## src/rtl/vga_digit_ctrl.sv

```systemverilog
// Digit sequencer and frame-synchronous colour configuration for a VGA digit display.
// Debounced push-buttons latch switch slices into shadows that reach the outputs on frame_start.
module vga_digit_ctrl #(
    parameter int DEBOUNCE_CYCLES  = 250000,
    parameter int FRAMES_PER_DIGIT = 60
) (
    input  logic       dclk,
    input  logic       clr_n,
    input  logic       btnr,
    input  logic       btng,
    input  logic       btnb,
    input  logic [7:0] sw,
    input  logic       frame_start,
    input  logic       run,
    input  logic       step,
    output logic [3:0] digit,
    output logic [2:0] red_cfg,
    output logic [2:0] green_cfg,
    output logic [1:0] blue_cfg,
    output logic [2:0] cfg_ack
);

    // state  | meaning
    // S_HOLD | digit frozen; a step request advances it once at the next frame_start
    // S_RUN  | digit advances every FRAMES_PER_DIGIT frames
    typedef enum logic {
        S_HOLD = 1'b0,
        S_RUN  = 1'b1
    } state_t;

    localparam int DB_W = $clog2(DEBOUNCE_CYCLES + 1);
    localparam int FC_W = (FRAMES_PER_DIGIT > 1) ? $clog2(FRAMES_PER_DIGIT) : 1;
    localparam logic [DB_W-1:0] DB_LAST = DB_W'(DEBOUNCE_CYCLES - 1);
    localparam logic [FC_W-1:0] FC_LAST = FC_W'(FRAMES_PER_DIGIT - 1);

    // Channel index 2 = red, 1 = green, 0 = blue throughout, matching cfg_ack.
    logic [2:0]      w_btn;
    logic [2:0]      r_sync1;
    logic [2:0]      r_sync2;
    logic [2:0]      r_db;
    logic [DB_W-1:0] r_db_cnt [3];
    logic [2:0]      w_db_flip;
    logic [2:0]      w_rise;
    logic [2:0]      r_pend;
    logic [2:0]      w_grant;
    logic [2:0]      r_ack;

    logic [2:0]      r_sh_r;
    logic [2:0]      r_sh_g;
    logic [1:0]      r_sh_b;
    logic [2:0]      r_cfg_r;
    logic [2:0]      r_cfg_g;
    logic [1:0]      r_cfg_b;

    state_t          r_state;
    state_t          w_state_nxt;
    logic [FC_W-1:0] r_fc;
    logic            r_step_pend;
    logic [3:0]      r_digit;
    logic            w_fc_clr;
    logic            w_fc_inc;
    logic            w_step_set;
    logic            w_step_clr;
    logic            w_adv;

    assign w_btn = {btnr, btng, btnb};

    always_ff @(posedge dclk or negedge clr_n) begin
        if (!clr_n) begin
            r_sync1 <= 3'b000;
            r_sync2 <= 3'b000;
        end else begin
            r_sync1 <= w_btn;
            r_sync2 <= r_sync1;
        end
    end

    always_comb begin
        w_db_flip = 3'b000;
        for (int i = 0; i < 3; i++) begin
            w_db_flip[i] = (r_sync2[i] != r_db[i]) && (r_db_cnt[i] == DB_LAST);
        end
        w_rise = w_db_flip & r_sync2;
    end

    // Counter measures how long the synchronised level has disagreed with the accepted one.
    always_ff @(posedge dclk or negedge clr_n) begin
        if (!clr_n) begin
            r_db <= 3'b000;
            for (int i = 0; i < 3; i++) begin
                r_db_cnt[i] <= '0;
            end
        end else begin
            for (int i = 0; i < 3; i++) begin
                if (r_sync2[i] == r_db[i]) begin
                    r_db_cnt[i] <= '0;
                end else if (w_db_flip[i]) begin
                    r_db[i]     <= r_sync2[i];
                    r_db_cnt[i] <= '0;
                end else begin
                    r_db_cnt[i] <= r_db_cnt[i] + 1'b1;
                end
            end
        end
    end

    always_comb begin
        w_grant = 3'b000;
        if (r_pend[2]) begin
            w_grant = 3'b100;
        end else if (r_pend[1]) begin
            w_grant = 3'b010;
        end else if (r_pend[0]) begin
            w_grant = 3'b001;
        end
    end

    // A rise landing on its own grant cycle re-arms pending for a second write.
    always_ff @(posedge dclk or negedge clr_n) begin
        if (!clr_n) begin
            r_pend <= 3'b000;
            r_ack  <= 3'b000;
            r_sh_r <= 3'b111;
            r_sh_g <= 3'b000;
            r_sh_b <= 2'b00;
        end else begin
            r_pend <= (r_pend & ~w_grant) | w_rise;
            r_ack  <= w_grant;
            if (w_grant[2]) begin
                r_sh_r <= sw[2:0];
            end
            if (w_grant[1]) begin
                r_sh_g <= sw[5:3];
            end
            if (w_grant[0]) begin
                r_sh_b <= sw[7:6];
            end
        end
    end

    always_ff @(posedge dclk or negedge clr_n) begin
        if (!clr_n) begin
            r_cfg_r <= 3'b111;
            r_cfg_g <= 3'b000;
            r_cfg_b <= 2'b00;
        end else if (frame_start) begin
            r_cfg_r <= r_sh_r;
            r_cfg_g <= r_sh_g;
            r_cfg_b <= r_sh_b;
        end
    end

    always_comb begin
        w_state_nxt = r_state;
        w_fc_clr    = 1'b0;
        w_fc_inc    = 1'b0;
        w_step_set  = 1'b0;
        w_step_clr  = 1'b0;
        w_adv       = 1'b0;
        case (r_state)
            S_HOLD: begin
                if (run) begin
                    w_state_nxt = S_RUN;
                    w_fc_clr    = 1'b1;
                    w_step_clr  = 1'b1;
                end else begin
                    if (frame_start && r_step_pend) begin
                        w_adv      = 1'b1;
                        w_step_clr = 1'b1;
                    end
                    if (step) begin
                        w_step_set = 1'b1;
                    end
                end
            end
            S_RUN: begin
                if (!run) begin
                    w_state_nxt = S_HOLD;
                end else if (frame_start) begin
                    if (r_fc == FC_LAST) begin
                        w_fc_clr = 1'b1;
                        w_adv    = 1'b1;
                    end else begin
                        w_fc_inc = 1'b1;
                    end
                end
            end
            default: begin
                w_state_nxt = S_HOLD;
            end
        endcase
    end

    always_ff @(posedge dclk or negedge clr_n) begin
        if (!clr_n) begin
            r_state     <= S_HOLD;
            r_fc        <= '0;
            r_step_pend <= 1'b0;
            r_digit     <= 4'd0;
        end else begin
            r_state <= w_state_nxt;
            if (w_fc_clr) begin
                r_fc <= '0;
            end else if (w_fc_inc) begin
                r_fc <= r_fc + 1'b1;
            end
            // A step arriving with the consuming frame_start queues the next advance.
            if (w_step_set) begin
                r_step_pend <= 1'b1;
            end else if (w_step_clr) begin
                r_step_pend <= 1'b0;
            end
            if (w_adv) begin
                r_digit <= (r_digit == 4'd9) ? 4'd0 : r_digit + 4'd1;
            end
        end
    end

    assign digit     = r_digit;
    assign red_cfg   = r_cfg_r;
    assign green_cfg = r_cfg_g;
    assign blue_cfg  = r_cfg_b;
    assign cfg_ack   = r_ack;

endmodule

```

## config.mk

```make
export PLATFORM = ihp-sg13g2
export DESIGN_NAME = vga_digit_ctrl
export DESIGN_NICKNAME = d
export VERILOG_FILES = /design/src/rtl/vga_digit_ctrl.sv
export SDC_FILE = /design/constraint.sdc
export NUM_CORES = 1
export LEC_CHECK = 0
export ABC_AREA = 1
export BUFFER_PORTS_ARGS = -buffer_cell sg13g2_buf_1
export CORE_ASPECT_RATIO = 1.1
export CORE_MARGIN = 20
export CORE_UTILIZATION = 55
export CTS_CLUSTER_DIAMETER = 80
export DETAILED_ROUTE_END_ITERATION = 10
export GPL_TIMING_DRIVEN = 0
export PLACE_DENSITY = 0.78
export SLEW_MARGIN = 5
export SYNTH_ARGS = -nofsm -noshare
export SYNTH_HDL_FRONTEND = slang
export SYNTH_SLANG_ARGS = --single-unit
```

## constraint.sdc

```tcl
create_clock -name dclk -period 2.4 [get_ports dclk]
set_clock_uncertainty 0.15 [all_clocks]
set_input_delay 0.24 -clock dclk [delete_from_list [all_inputs] [get_ports dclk]]
set_output_delay 0.24 -clock dclk [all_outputs]
set_load 0.01 [all_outputs]
```

==> summary.txt, run 1 <==
Power and ir drop
  – VDD IR-drop max: 0.00350 V
  – Clock Power Share: 27.4%
  – Cell internal pwr: 2840 uW
  – Combinational share of power: 4.5%
  – Pwr Total: 3360 uW
  – Sw Share: 15.4%
  – Power Density: 389 nW/um^2
  – Sequential share of power: 68.1%
  – P_sw: 517 uW
  – Lkg Pwr: 0.326 uW

Detailed routing
  – Residual DRC count: 0
  – Routed via count: 3078
  – Final WL: 11.0 mm
  – Antenna viol nets, final: 0
  – DR vias/cell: 5.80
  – Routed wire length on Metal4: 111 um
  – DR top layer: Metal4
  – Drt initial violations: 136
  – Drt pass-1 iters: 4
  – Wire length on Metal3: 4.61 mm
  – WL Metal2: 6.32 mm
  – DR WL/cell: 20.8 um

Critical path
  – Critical Path AT: 1920 ps
  – Bufs and invs on worst path: 0
  – CP max stage cell: nor3_2
  – Max stage delay on crit path: 220 ps
  – Worst-path maximum fanout: 6
  – Req. time, crit path: 2470 ps
  – Top delay family on crit path: simple AND/OR/NAND/NOR gates
  – Setup CP Type: reg2reg
  – Endpoint class of the critical path: flip-flop
  – Crit-path cells: nand3_1 > nor2b_2 > nand4_1 > nor3_2 > nand4_1 > nor3_2 > nand3_1 > nand2_1 > nor2b_2
  – CP Launch Type: flip-flop

CTS
  – Root Buffer: buf_4
  – TritonCTS clock tree: done
  – CTS resizes: 0
  – Reg clk slew, reported paths: 40 ps
  – H-tree lvl count: 4
  – Max clock buf depth: 2
  – Setup bufs post-CTS: 0
  – Num CTS Buffers: 17
  – Worst skew pair latency: 340 ps
  – Cts hold-fix bufs: 13
  – # clock sinks: 97

Synthesis
  – Post-synth cell types: 23
  – Synth warnings: 1
  – Synthesized area: 7570 um^2
  – Cells after Synth: 434
  – Yosys reg bits: 97
  – Synth top area share: 62.8%
  – Mean post-synth cell area: 17.4 um^2
  – Post-Syn Nets: 450
  – Ranking of synthesized cells by area: dfrbpq_1 63%, nor2_1 7.1%, nor3_1 6.2%
  – Synth area leader: dfrbpq_1
  – Register area share after synthesis: 62.8%

Global routing
  – Pin count of the biggest net entering global routing: 17
  – Initial antenna violation count: 0
  – Vias in the first global route: 3162
  – First-pass GRT wire length: 18.6 mm
  – GR Overflow Total: 0
  – Gr usage total: 6.42%

Final layout
  – Reg area: 4750 um^2
  – N_diodes: 0
  – Fraction of layout cells with a size suffix above 1: 5.84%
  – Final Cell Area: 8630 um^2
  – Multi-input logic area: 2410 um^2
  – Filler cell count: 602
  – Final #Nets: 534
  – Area grow syn2layout: 14.0%
  – Fin util: 66.2%

STA
  – Period Utilization, post-route: 77.3%
  – Final Critical Period: 1850 ps
  – Unrepaired setup endpoints after global routing: false
  – Setup WS post-layout: 546 ps
  – Fmax: 539 MHz
  – Final setup fails: 0
  – Final Max Slew Viols: 0
  – Hold_ws: 26.7 ps
  – Max_slew headroom: 90.2%
  – Hold Violations, Final: 0
  – Max-fanout violation count: 1
  – Least-Margin Pin Slew: 245 ps

Outcome
  – Outcome: complete, but fails checks
  – Failing checks: fanout limit

Floorplanning
  – # rows: 31
  – Die area: 24800 um^2
  – N_taps: 0
  – Die width: 152 um
  – Die Y: 163 um
  – # IOs: 31
  – Core ar.: 13000 um^2
  – Initial Util: 58.0%

Worst hold path
  – Tightest Hold Check Type: in2reg

Placed design
  – Gpl congestion: 0.511
  – Post-DP HPWL: 8.26 mm
  – Cell Area, Placed: 7950 um^2
  – I/O Buffers: 30
  – DP Worst Slack: 546 ps

Flow run
  – Max-Cap Viols: 0
## Yosys cell counts
cell,instances
inv_1,67
nor4_1,8
buf_1,5
nand3_1,8
nand4_1,14
and2_1,5
a21oi_1,9
nor3_1,52
xor2_1,4
nor3_2,7
nand2_1,43
or2_1,1
xnor2_1,1
a21o_1,1
o21ai_1,11
mux2_1,10
nand2_2,3
nor2_1,74
nand2b_1,3
dfrbpq_1,97
nor2b_2,3
inv_2,1
nor2b_1,7
## sequential cells by signal (all words and copies together) (netlist names)
register     flops
r_db             3
r_fc             6
r_sync1          3
digit            4
r_db_cnt        54
r_sh_r           3
r_sh_g           3
red_cfg          3
r_step_pend      1
cfg_ack          3
green_cfg        3
r_sh_b           2
r_sync2          3
blue_cfg         2
r_state          1
r_pend           3
## final cells by class
cell class | instances | area share, %
sequential | 97 | 55.0
multi-input combinational | 264 | 27.9
timing repair buffer | 65 | 6.83
clock buffer | 17 | 4.54
inverter | 68 | 4.31
clock inverter | 15 | 0.946
buffer | 5 | 0.420
## layer usage
layer / vias to the layer above / global-route usage [%]
Metal1: 1658 / -
Metal2: 1398 / 17.6
Metal3: 22 / 9.21
Metal4: 0 / 0.0755
Metal5: - / 0
## placed cells by master (no fill, tap or decap), drive strengths merged
cell         netlist  routed
a21o               1       1
a21oi              9       9
and2               5       5
buf                5      74
dfrbpq            97      97
dlygate4sd3        0      13
inv               68      83
mux2              10      10
nand2             46      46
nand2b             3       3
nand3              8       8
nand4             14      14
nor2              74      74
nor2b             10      10
nor3              59      59
nor4               8       8
o21ai             11      11
or2                1       1
xnor2              1       1
xor2               4       4
## metrics by stage
| stage | instances | setup TNS, ps |
|---|---|---|
| global route | 531 | 0 |
| finish | 531 | 0 |
| detailed placement | 486 | 0 |
| floorplan | 434 | 0 |
| global placement | 464 | -42310 |
| CTS | 531 | 0 |
## power groups by stage
stage          clock network [uW]  registers [uW]  logic (uW)
2_1_floorplan                   0            2310        64.0
3_3_place_gp                    0            2320         126
3_5_place_dp                    0            2310         139
4_1_cts                       939            2290         153
5_1_grt                      1000            2290         171
6_report                      920            2290         151
## cell families (layout without fill, tap and decap cells)
family                    count (synthesis)  after routing  synth area share (%)
AOI/OAI and AO/OA                        21             21                  2.56
xor gates and xnor gates                  5              5                 0.959
buffers and inverters                    73            170                  5.39
DFF                                      97             97                  62.8
muxes                                    10             10                  2.40
and+or+nand+nor                         228            228                  25.9
## worst paths after layout
path | from | cells past startpoint | slack [ps] | endpoint
worst max-delay path | r_db_cnt[18] | 9 | 550 | r_db_cnt[35]
worst min-delay path | frame_start | 2 | 30 | blue_cfg[0]
worst max register to register | r_db_cnt[18] | 9 | 550 | r_db_cnt[35]
worst min register to register | r_sync1[1] | 0 | 40 | r_sync2[1]
max in group asynchronous | clr_n | 4 | 1400 | r_db_cnt[20]
min in group asynchronous | clr_n | 2 | 140 | red_cfg[1]
Note: power is estimated with default switching activity, not from simulation.
==> inputs of run 2 (changes only) <==
==> constraint.sdc (replaced) <==
create_clock -name dclk -period 1.87 [get_ports dclk]
set_clock_uncertainty 0.15 [all_clocks]
set_input_delay 0.187 -clock dclk [delete_from_list [all_inputs] [get_ports dclk]]
set_output_delay 0.187 -clock dclk [all_outputs]
set_load 0.01 [all_outputs]
==> summary.txt, run 2 (same netlist as run 1, synthesis figures left out) <==
Detailed routing
  – Antenna viol nets, final: 0 (unchanged)
  – Drt initial violations: 157 (+15%)
  – Final WL: 11.4 mm (+3.8%)
  – Wire length on Metal3: 4.72 mm (+2.4%)
  – Drt pass-1 iters: 4 (unchanged)
  – DR vias/cell: 5.72 (-1.3%)
  – WL Metal2: 6.46 mm (+2.4%)
  – Routed wire length on Metal4: 266 um (+140%)
  – Routed via count: 3194 (+3.8%)
  – Residual DRC count: 0 (unchanged)
  – DR top layer: Metal4
  – DR WL/cell: 20.5 um (-1.3%)

Placed design
  – Gpl congestion: 0.511 (unchanged)
  – Post-DP HPWL: 8.26 mm (unchanged)
  – I/O Buffers: 30 (unchanged)

STA
  – Fin Setup TNS: 0 ps (unchanged)
  – Max-fanout violation count: 1 (unchanged)
  – Max_slew headroom: 90.5% (+0.22 points)
  – Final setup fails: 0 (unchanged)
  – Least-Margin Pin Slew: 239 ps (-5.62 ps)
  – Unrepaired setup endpoints after global routing: true
  – Fmax: 541 MHz (+0.36%)
  – Hold Violations, Final: 0 (unchanged)
  – Final Critical Period: 1850 ps (-6.67 ps)
  – Period Utilization, post-route: 98.8% (+22 points)
  – Final Max Slew Viols: 0 (unchanged)

Floorplanning
  – Die Y: 163 um (unchanged)
  – Core ar.: 13000 um^2 (unchanged)
  – # IOs: 31 (unchanged)
  – N_taps: 0 (unchanged)
  – Die area: 24800 um^2 (unchanged)
  – # rows: 31 (unchanged)
  – Die width: 152 um (unchanged)
  – Initial Util: 58.0% (unchanged)

Power and ir drop
  – Sequential share of power: 68.1% (about the same)
  – Sw Share: 15.4% (-0.038 points)
  – Cell internal pwr: 3650 uW (+29%)
  – Lkg Pwr: 0.315 uW (-3.4%)
  – Power Density: 487 nW/um^2 (+25%)
  – VDD IR-drop max: 0.00446 V (+27%)
  – Clock Power Share: 27.3% (about the same)
  – Combinational share of power: 4.6% (about the same)
  – P_sw: 663 uW (+28%)

Global routing
  – Initial antenna violation count: 0 (unchanged)
  – Gr usage total: 6.49% (+0.068 points)
  – GR Overflow Total: 0 (unchanged)
  – First-pass GRT wire length: 18.7 mm (+0.62%)
  – Vias in the first global route: 3171 (+0.28%)
  – Pin count of the biggest net entering global routing: 17 (unchanged)

Critical path
  – Setup CP Type: reg2reg
  – Top delay family on crit path: simple AND/OR/NAND/NOR gates
  – Critical Path AT: 1910 ps (about the same)
  – Req. time, crit path: 1940 ps (-530 ps)
  – Endpoint class of the critical path: flip-flop
  – Crit-path cells: nand3_1 > nor2b_2 > nand4_1 > buf_2 > nor3_2 > nand4_1 > buf_2 > nor3_2 > nand2_2 > xor2_1 > nor2_1
  – Worst-path maximum fanout: 5 (-1)
  – Bufs and invs on worst path: 2 (+2)
  – CP Launch Type: flip-flop
  – Max stage delay on crit path: 210 ps (about the same)
  – CP max stage cell: dfrbpq_1

CTS
  – Num CTS Buffers: 17 (unchanged)
  – TritonCTS clock tree: done
  – Worst skew pair latency: 340 ps (about the same)
  – Max clock buf depth: 2 (unchanged)
  – Root Buffer: buf_4
  – # clock sinks: 97 (unchanged)
  – H-tree lvl count: 4 (unchanged)
  – Reg clk slew, reported paths: 40 ps (about the same)

Final layout
  – Multi-input logic area: 2420 um^2 (+0.30%)
  – N_diodes: 0 (unchanged)
  – Max reg flops: 54 (unchanged)
  – Most frequent cells in the layout: 92 x dfrbpq_1, 82 x inv_1, 81 x buf_1
  – Fraction of layout cells with a size suffix above 1: 6.99% (+1.2 points)
  – Reg area: 4760 um^2 (+0.19%)
  – Final #Nets: 561 (+5.1%)
  – Area grow syn2layout: 17.0%
  – Commonest non-fill, non-tap cell in the layout: dfrbpq_1
  – Fin util: 67.9% (+1.7 points)
  – Filler cell count: 592 (-1.7%)
  – Reg with most FFs: r_db_cnt

Flow run
  – Max-Cap Viols: 0 (unchanged)

Outcome
  – Failing checks: fanout limit
  – Outcome: complete, but fails checks

Worst hold path
  – Tightest Hold Check Type: reg2reg
-- run 2: cell count changes in the layout (fill, tap and decap cells not counted), sizes merged --
cell | previous run | this run
dlygate4sd3 | 13 | 14
buf | 74 | 100
-- run 2: worst paths after layout --
path	startpoint	endpoint	slack, ps	cells after the start
worst min-delay path	r_sync1[1]	r_sync2[1]	40	0
min in group asynchronous	clr_n	red_cfg[1]	90	2
worst max register to register	r_db_cnt[36]	r_db_cnt[52]	20	11
worst max-delay path	r_db_cnt[36]	r_db_cnt[52]	20	11
max in group asynchronous	clr_n	r_db_cnt[20]	920	4
worst min register to register	r_sync1[1]	r_sync2[1]	40	0
-- run 2: cell type report --
class                   count  area share, %
repair buffers             92           9.01
flip-flops and latches     97           53.7
clock buffers              17           4.42
clock inverters            15          0.922
multi-input cells         264           27.3
inverters                  68           4.20
plain buffers               5          0.410
-- run 2: timing repair --
item	in CTS	in global routing
setup buffers	0	26
endpoints found under the hold margin	15	0
setup endpoints to repair	0	12
resized for setup	0	6
hold buffers	14	0
-- run 2: power groups by stage --
stage | logic, uW | clock network, uW | registers [uW]
global placement | 161 | 0 | 2980
floorplan | 82.2 | 0 | 2960
finish | 199 | 1180 | 2940
detailed placement | 178 | 0 | 2960
CTS | 197 | 1210 | 2930
global route | 225 | 1290 | 2940
-- run 2: stage by stage --
step	instances	instance area, um^2	worst slack (ps)	hold slack, ps	total power, uW
after floorplan	434	7570	326	33.6	3050
after global placement	464	7790	-935	35.6	3140
after detailed placement	486	7950	16.1	34.5	3140
after CTS	532	8650	1.61	44.9	4340
after global routing	558	8860	-119	46.7	4450
final	558	8860	22.3	43.2	4310
-- run 2: metal layers --
layer | global-route usage [%] | vias up
Metal5 | 0 | -
Metal4 | 0.0944 | 0
Metal3 | 9.19 | 58
Metal2 | 17.9 | 1418
Metal1 | - | 1718
==> inputs of run 3 (changes only) <==
--- a/config.mk
+++ b/config.mk
@@ -9,11 +9,10 @@
 export BUFFER_PORTS_ARGS = -buffer_cell sg13g2_buf_1
 export CORE_ASPECT_RATIO = 1.1
 export CORE_MARGIN = 20
-export CORE_UTILIZATION = 55
+export CORE_UTILIZATION = 59
 export CTS_CLUSTER_DIAMETER = 80
 export DETAILED_ROUTE_END_ITERATION = 10
-export GPL_TIMING_DRIVEN = 0
-export PLACE_DENSITY = 0.78
+export PLACE_DENSITY = 0.83
 export SLEW_MARGIN = 5
 export SYNTH_ARGS = -nofsm -noshare
 export SYNTH_HDL_FRONTEND = slang
==> constraint.sdc (replaced) <==
create_clock -name dclk -period 1.9 [get_ports dclk]
set_clock_uncertainty 0.15 [all_clocks]
set_input_delay 0.19 -clock dclk [delete_from_list [all_inputs] [get_ports dclk]]
set_output_delay 0.19 -clock dclk [all_outputs]
set_load 0.01 [all_outputs]
==> summary.txt, run 3 (same netlist as run 1, synthesis figures left out) <==
CTS
  – Root Buffer: buf_4
  – Worst skew pair latency: 340 ps (about the same)
  – Num CTS Buffers: 17 (unchanged)
  – Max clock buf depth: 2 (unchanged)
  – H-tree lvl count: 4 (unchanged)
  – TritonCTS clock tree: done
  – Reg clk slew, reported paths: 40 ps (about the same)
  – CTS resizes: 0 (unchanged)
  – # clock sinks: 97 (unchanged)

STA
  – Final setup fails: 0 (unchanged)
  – Period Utilization, post-route: 96.2% (-2.6 points)
  – Final Critical Period: 1830 ps (-20.1 ps)
  – Least-Margin Pin Slew: 228 ps (-10.6 ps)
  – Max-fanout violation count: 1 (unchanged)
  – Max_slew headroom: 90.9% (+0.42 points)
  – Hold Violations, Final: 2 (+2)
  – Fmax: 547 MHz (+1.1%)
  – Setup WS post-layout: 72.4 ps (+50.1 ps)
  – Hold_ws: -3.52 ps (-46.8 ps)
  – Unrepaired setup endpoints after global routing: true
  – Final Max Slew Viols: 0 (unchanged)

Detailed routing
  – Routed via count: 3202 (+0.25%)
  – Final WL: 11.5 mm (+0.30%)
  – Drt pass-1 iters: 4 (unchanged)
  – DR vias/cell: 5.83 (+1.9%)
  – DR WL/cell: 20.9 um (+1.9%)
  – Antenna viol nets, final: 0 (unchanged)
  – Residual DRC count: 0 (unchanged)
  – Drt initial violations: 186 (+18%)

Placed design
  – Cell Area, Placed: 7910 um^2 (-0.50%)
  – Gpl congestion: 0.491 (-3.9%)
  – Post-DP HPWL: 8.40 mm (+1.7%)
  – I/O Buffers: 30 (unchanged)
  – DP Worst Slack: 133 ps (+117 ps)

Global routing
  – Initial antenna violation count: 0 (unchanged)
  – Gr usage total: 6.75% (+0.26 points)
  – First-pass GRT wire length: 18.2 mm (-2.3%)
  – Vias in the first global route: 3091 (-2.5%)
  – GR Overflow Total: 0 (unchanged)
  – Pin count of the biggest net entering global routing: 17 (unchanged)

Final layout
  – Fraction of layout cells with a size suffix above 1: 6.19% (-0.80 points)
  – Final #Nets: 552 (-1.6%)
  – Reg with most FFs: r_db_cnt
  – N_diodes: 0 (unchanged)
  – Commonest non-fill, non-tap cell in the layout: dfrbpq_1
  – Final Cell Area: 8780 um^2 (-0.90%)
  – Most frequent cells in the layout: 97 x dfrbpq_1, 82 x inv_1, 74 x nor2_1
  – Filler cell count: 521 (-12%)
  – Area grow syn2layout: 16.0%
  – Max reg flops: 54 (unchanged)

Power and ir drop
  – VDD IR-drop max: 0.00509 V (+14%)
  – Sw Share: 15.2% (-0.20 points)
  – Lkg Pwr: 0.267 uW (-15%)
  – Sequential share of power: 68.3% (+0.2 points)
  – Cell internal pwr: 3590 uW (-1.7%)
  – Clock Power Share: 27.2% (about the same)
  – P_sw: 641 uW (-3.2%)
  – Pwr Total: 4230 uW (-1.9%)
  – Combinational share of power: 4.5% (about the same)
  – Power Density: 482 nW/um^2 (-1.1%)

Worst hold path
  – Tightest Hold Check Type: in2async

Critical path
  – Critical Path AT: 1880 ps (-30 ps)
  – Setup CP Type: reg2reg
  – Req. time, crit path: 1950 ps (about the same)
  – Worst-path maximum fanout: 5 (unchanged)
  – CP Launch Type: flip-flop
  – Endpoint class of the critical path: flip-flop

Outcome
  – Failing checks: hold timing, fanout limit
  – Outcome: complete, but fails checks

Floorplanning
  – Initial Util: 62.1% (+4.1 points)
  – N_taps: 0 (unchanged)
  – Die width: 148 um (-2.5%)
  – # rows: 30 (-3.2%)
  – Die area: 23500 um^2 (-5.1%)
  – # IOs: 31 (unchanged)
  – Die Y: 159 um (-2.6%)
  – Core ar.: 12200 um^2 (-6.6%)

Flow run
  – Max-Cap Viols: 0 (unchanged)
## run 3: cell types whose count changed in the layout (fill, tap and decap cells not counted), sizes merged
cell,previous run,this run
buf,100,91
## run 3: stage by stage
step / utilization [%] / hold WS, ps / instances / setup TNS (ps)
final: 72.0 / -3.52 / 549 / 0
after global routing: 72.0 / 0.710 / 549 / -135
after CTS: 70.6 / 11.0 / 526 / 0
after detailed placement: 64.9 / 37.5 / 480 / 0
after global placement: 64.9 / 35.5 / 480 / 0
after floorplan: - / 33.6 / 434 / 0
## run 3: path summary, 6_finish.rpt
check,cells past startpoint,start,to,slack (ps)
min in group dclk,0,r_sync1[0],r_sync2[0],50
max in group asynchronous,4,clr_n,digit[3],970
worst min-delay path,1,clr_n,r_db_cnt[49],-4
worst max-delay path,15,r_db_cnt[36],r_db_cnt[44],70
worst max register to register,15,r_db_cnt[36],r_db_cnt[44],70
worst min register to register,0,r_sync1[0],r_sync2[0],50
## run 3: final cells by class
cell class / instances / area, um^2 / share of cell area (%)
Multi-Input combinational cell: 264 / 2410 / 27.5
Timing Repair Buffer: 88 / 771 / 8.78
Inverter: 68 / 372 / 4.24
Sequential cell: 97 / 4750 / 54.1
Clock buffer: 17 / 392 / 4.46
Clock inverter: 15 / 81.6 / 0.930
## run 3: worst max-delay path: stages, from the launching register on
cell	delay [ps]
dfrbpq_1	220
nand3_1	130
nor2b_2	120
nand4_1	210
buf_1	120
buf_1	70
buf_1	70
buf_1	60
buf_1	60
buf_1	60
buf_1	70
buf_1	70
buf_1	70
nor2_1	80
nor2_1	50
nor3_1	90
## run 3: routing by layer
layer   vias up  global-route usage (%)  wire, um
Metal3       93                    9.70      4470
Metal2     1397                    17.9      6340
Metal4        2                   0.328       665
Metal5        -                       0         2
Metal1     1710                       -         -
## run 3: repair_timing
item                       CTS  global route
hold buffers                14             0
setup buffers                0            23
hold endpoints to repair    15             0
setup endpoints to repair    0             8
## run 3: power by group through the flow
stage	logic [uW]	clock network (uW)	registers [uW]
2_1_floorplan	80.9	0	2920
3_3_place_gp	166	0	2910
3_5_place_dp	174	0	2920
4_1_cts	192	1180	2890
6_report	190	1150	2890
5_1_grt	215	1240	2890
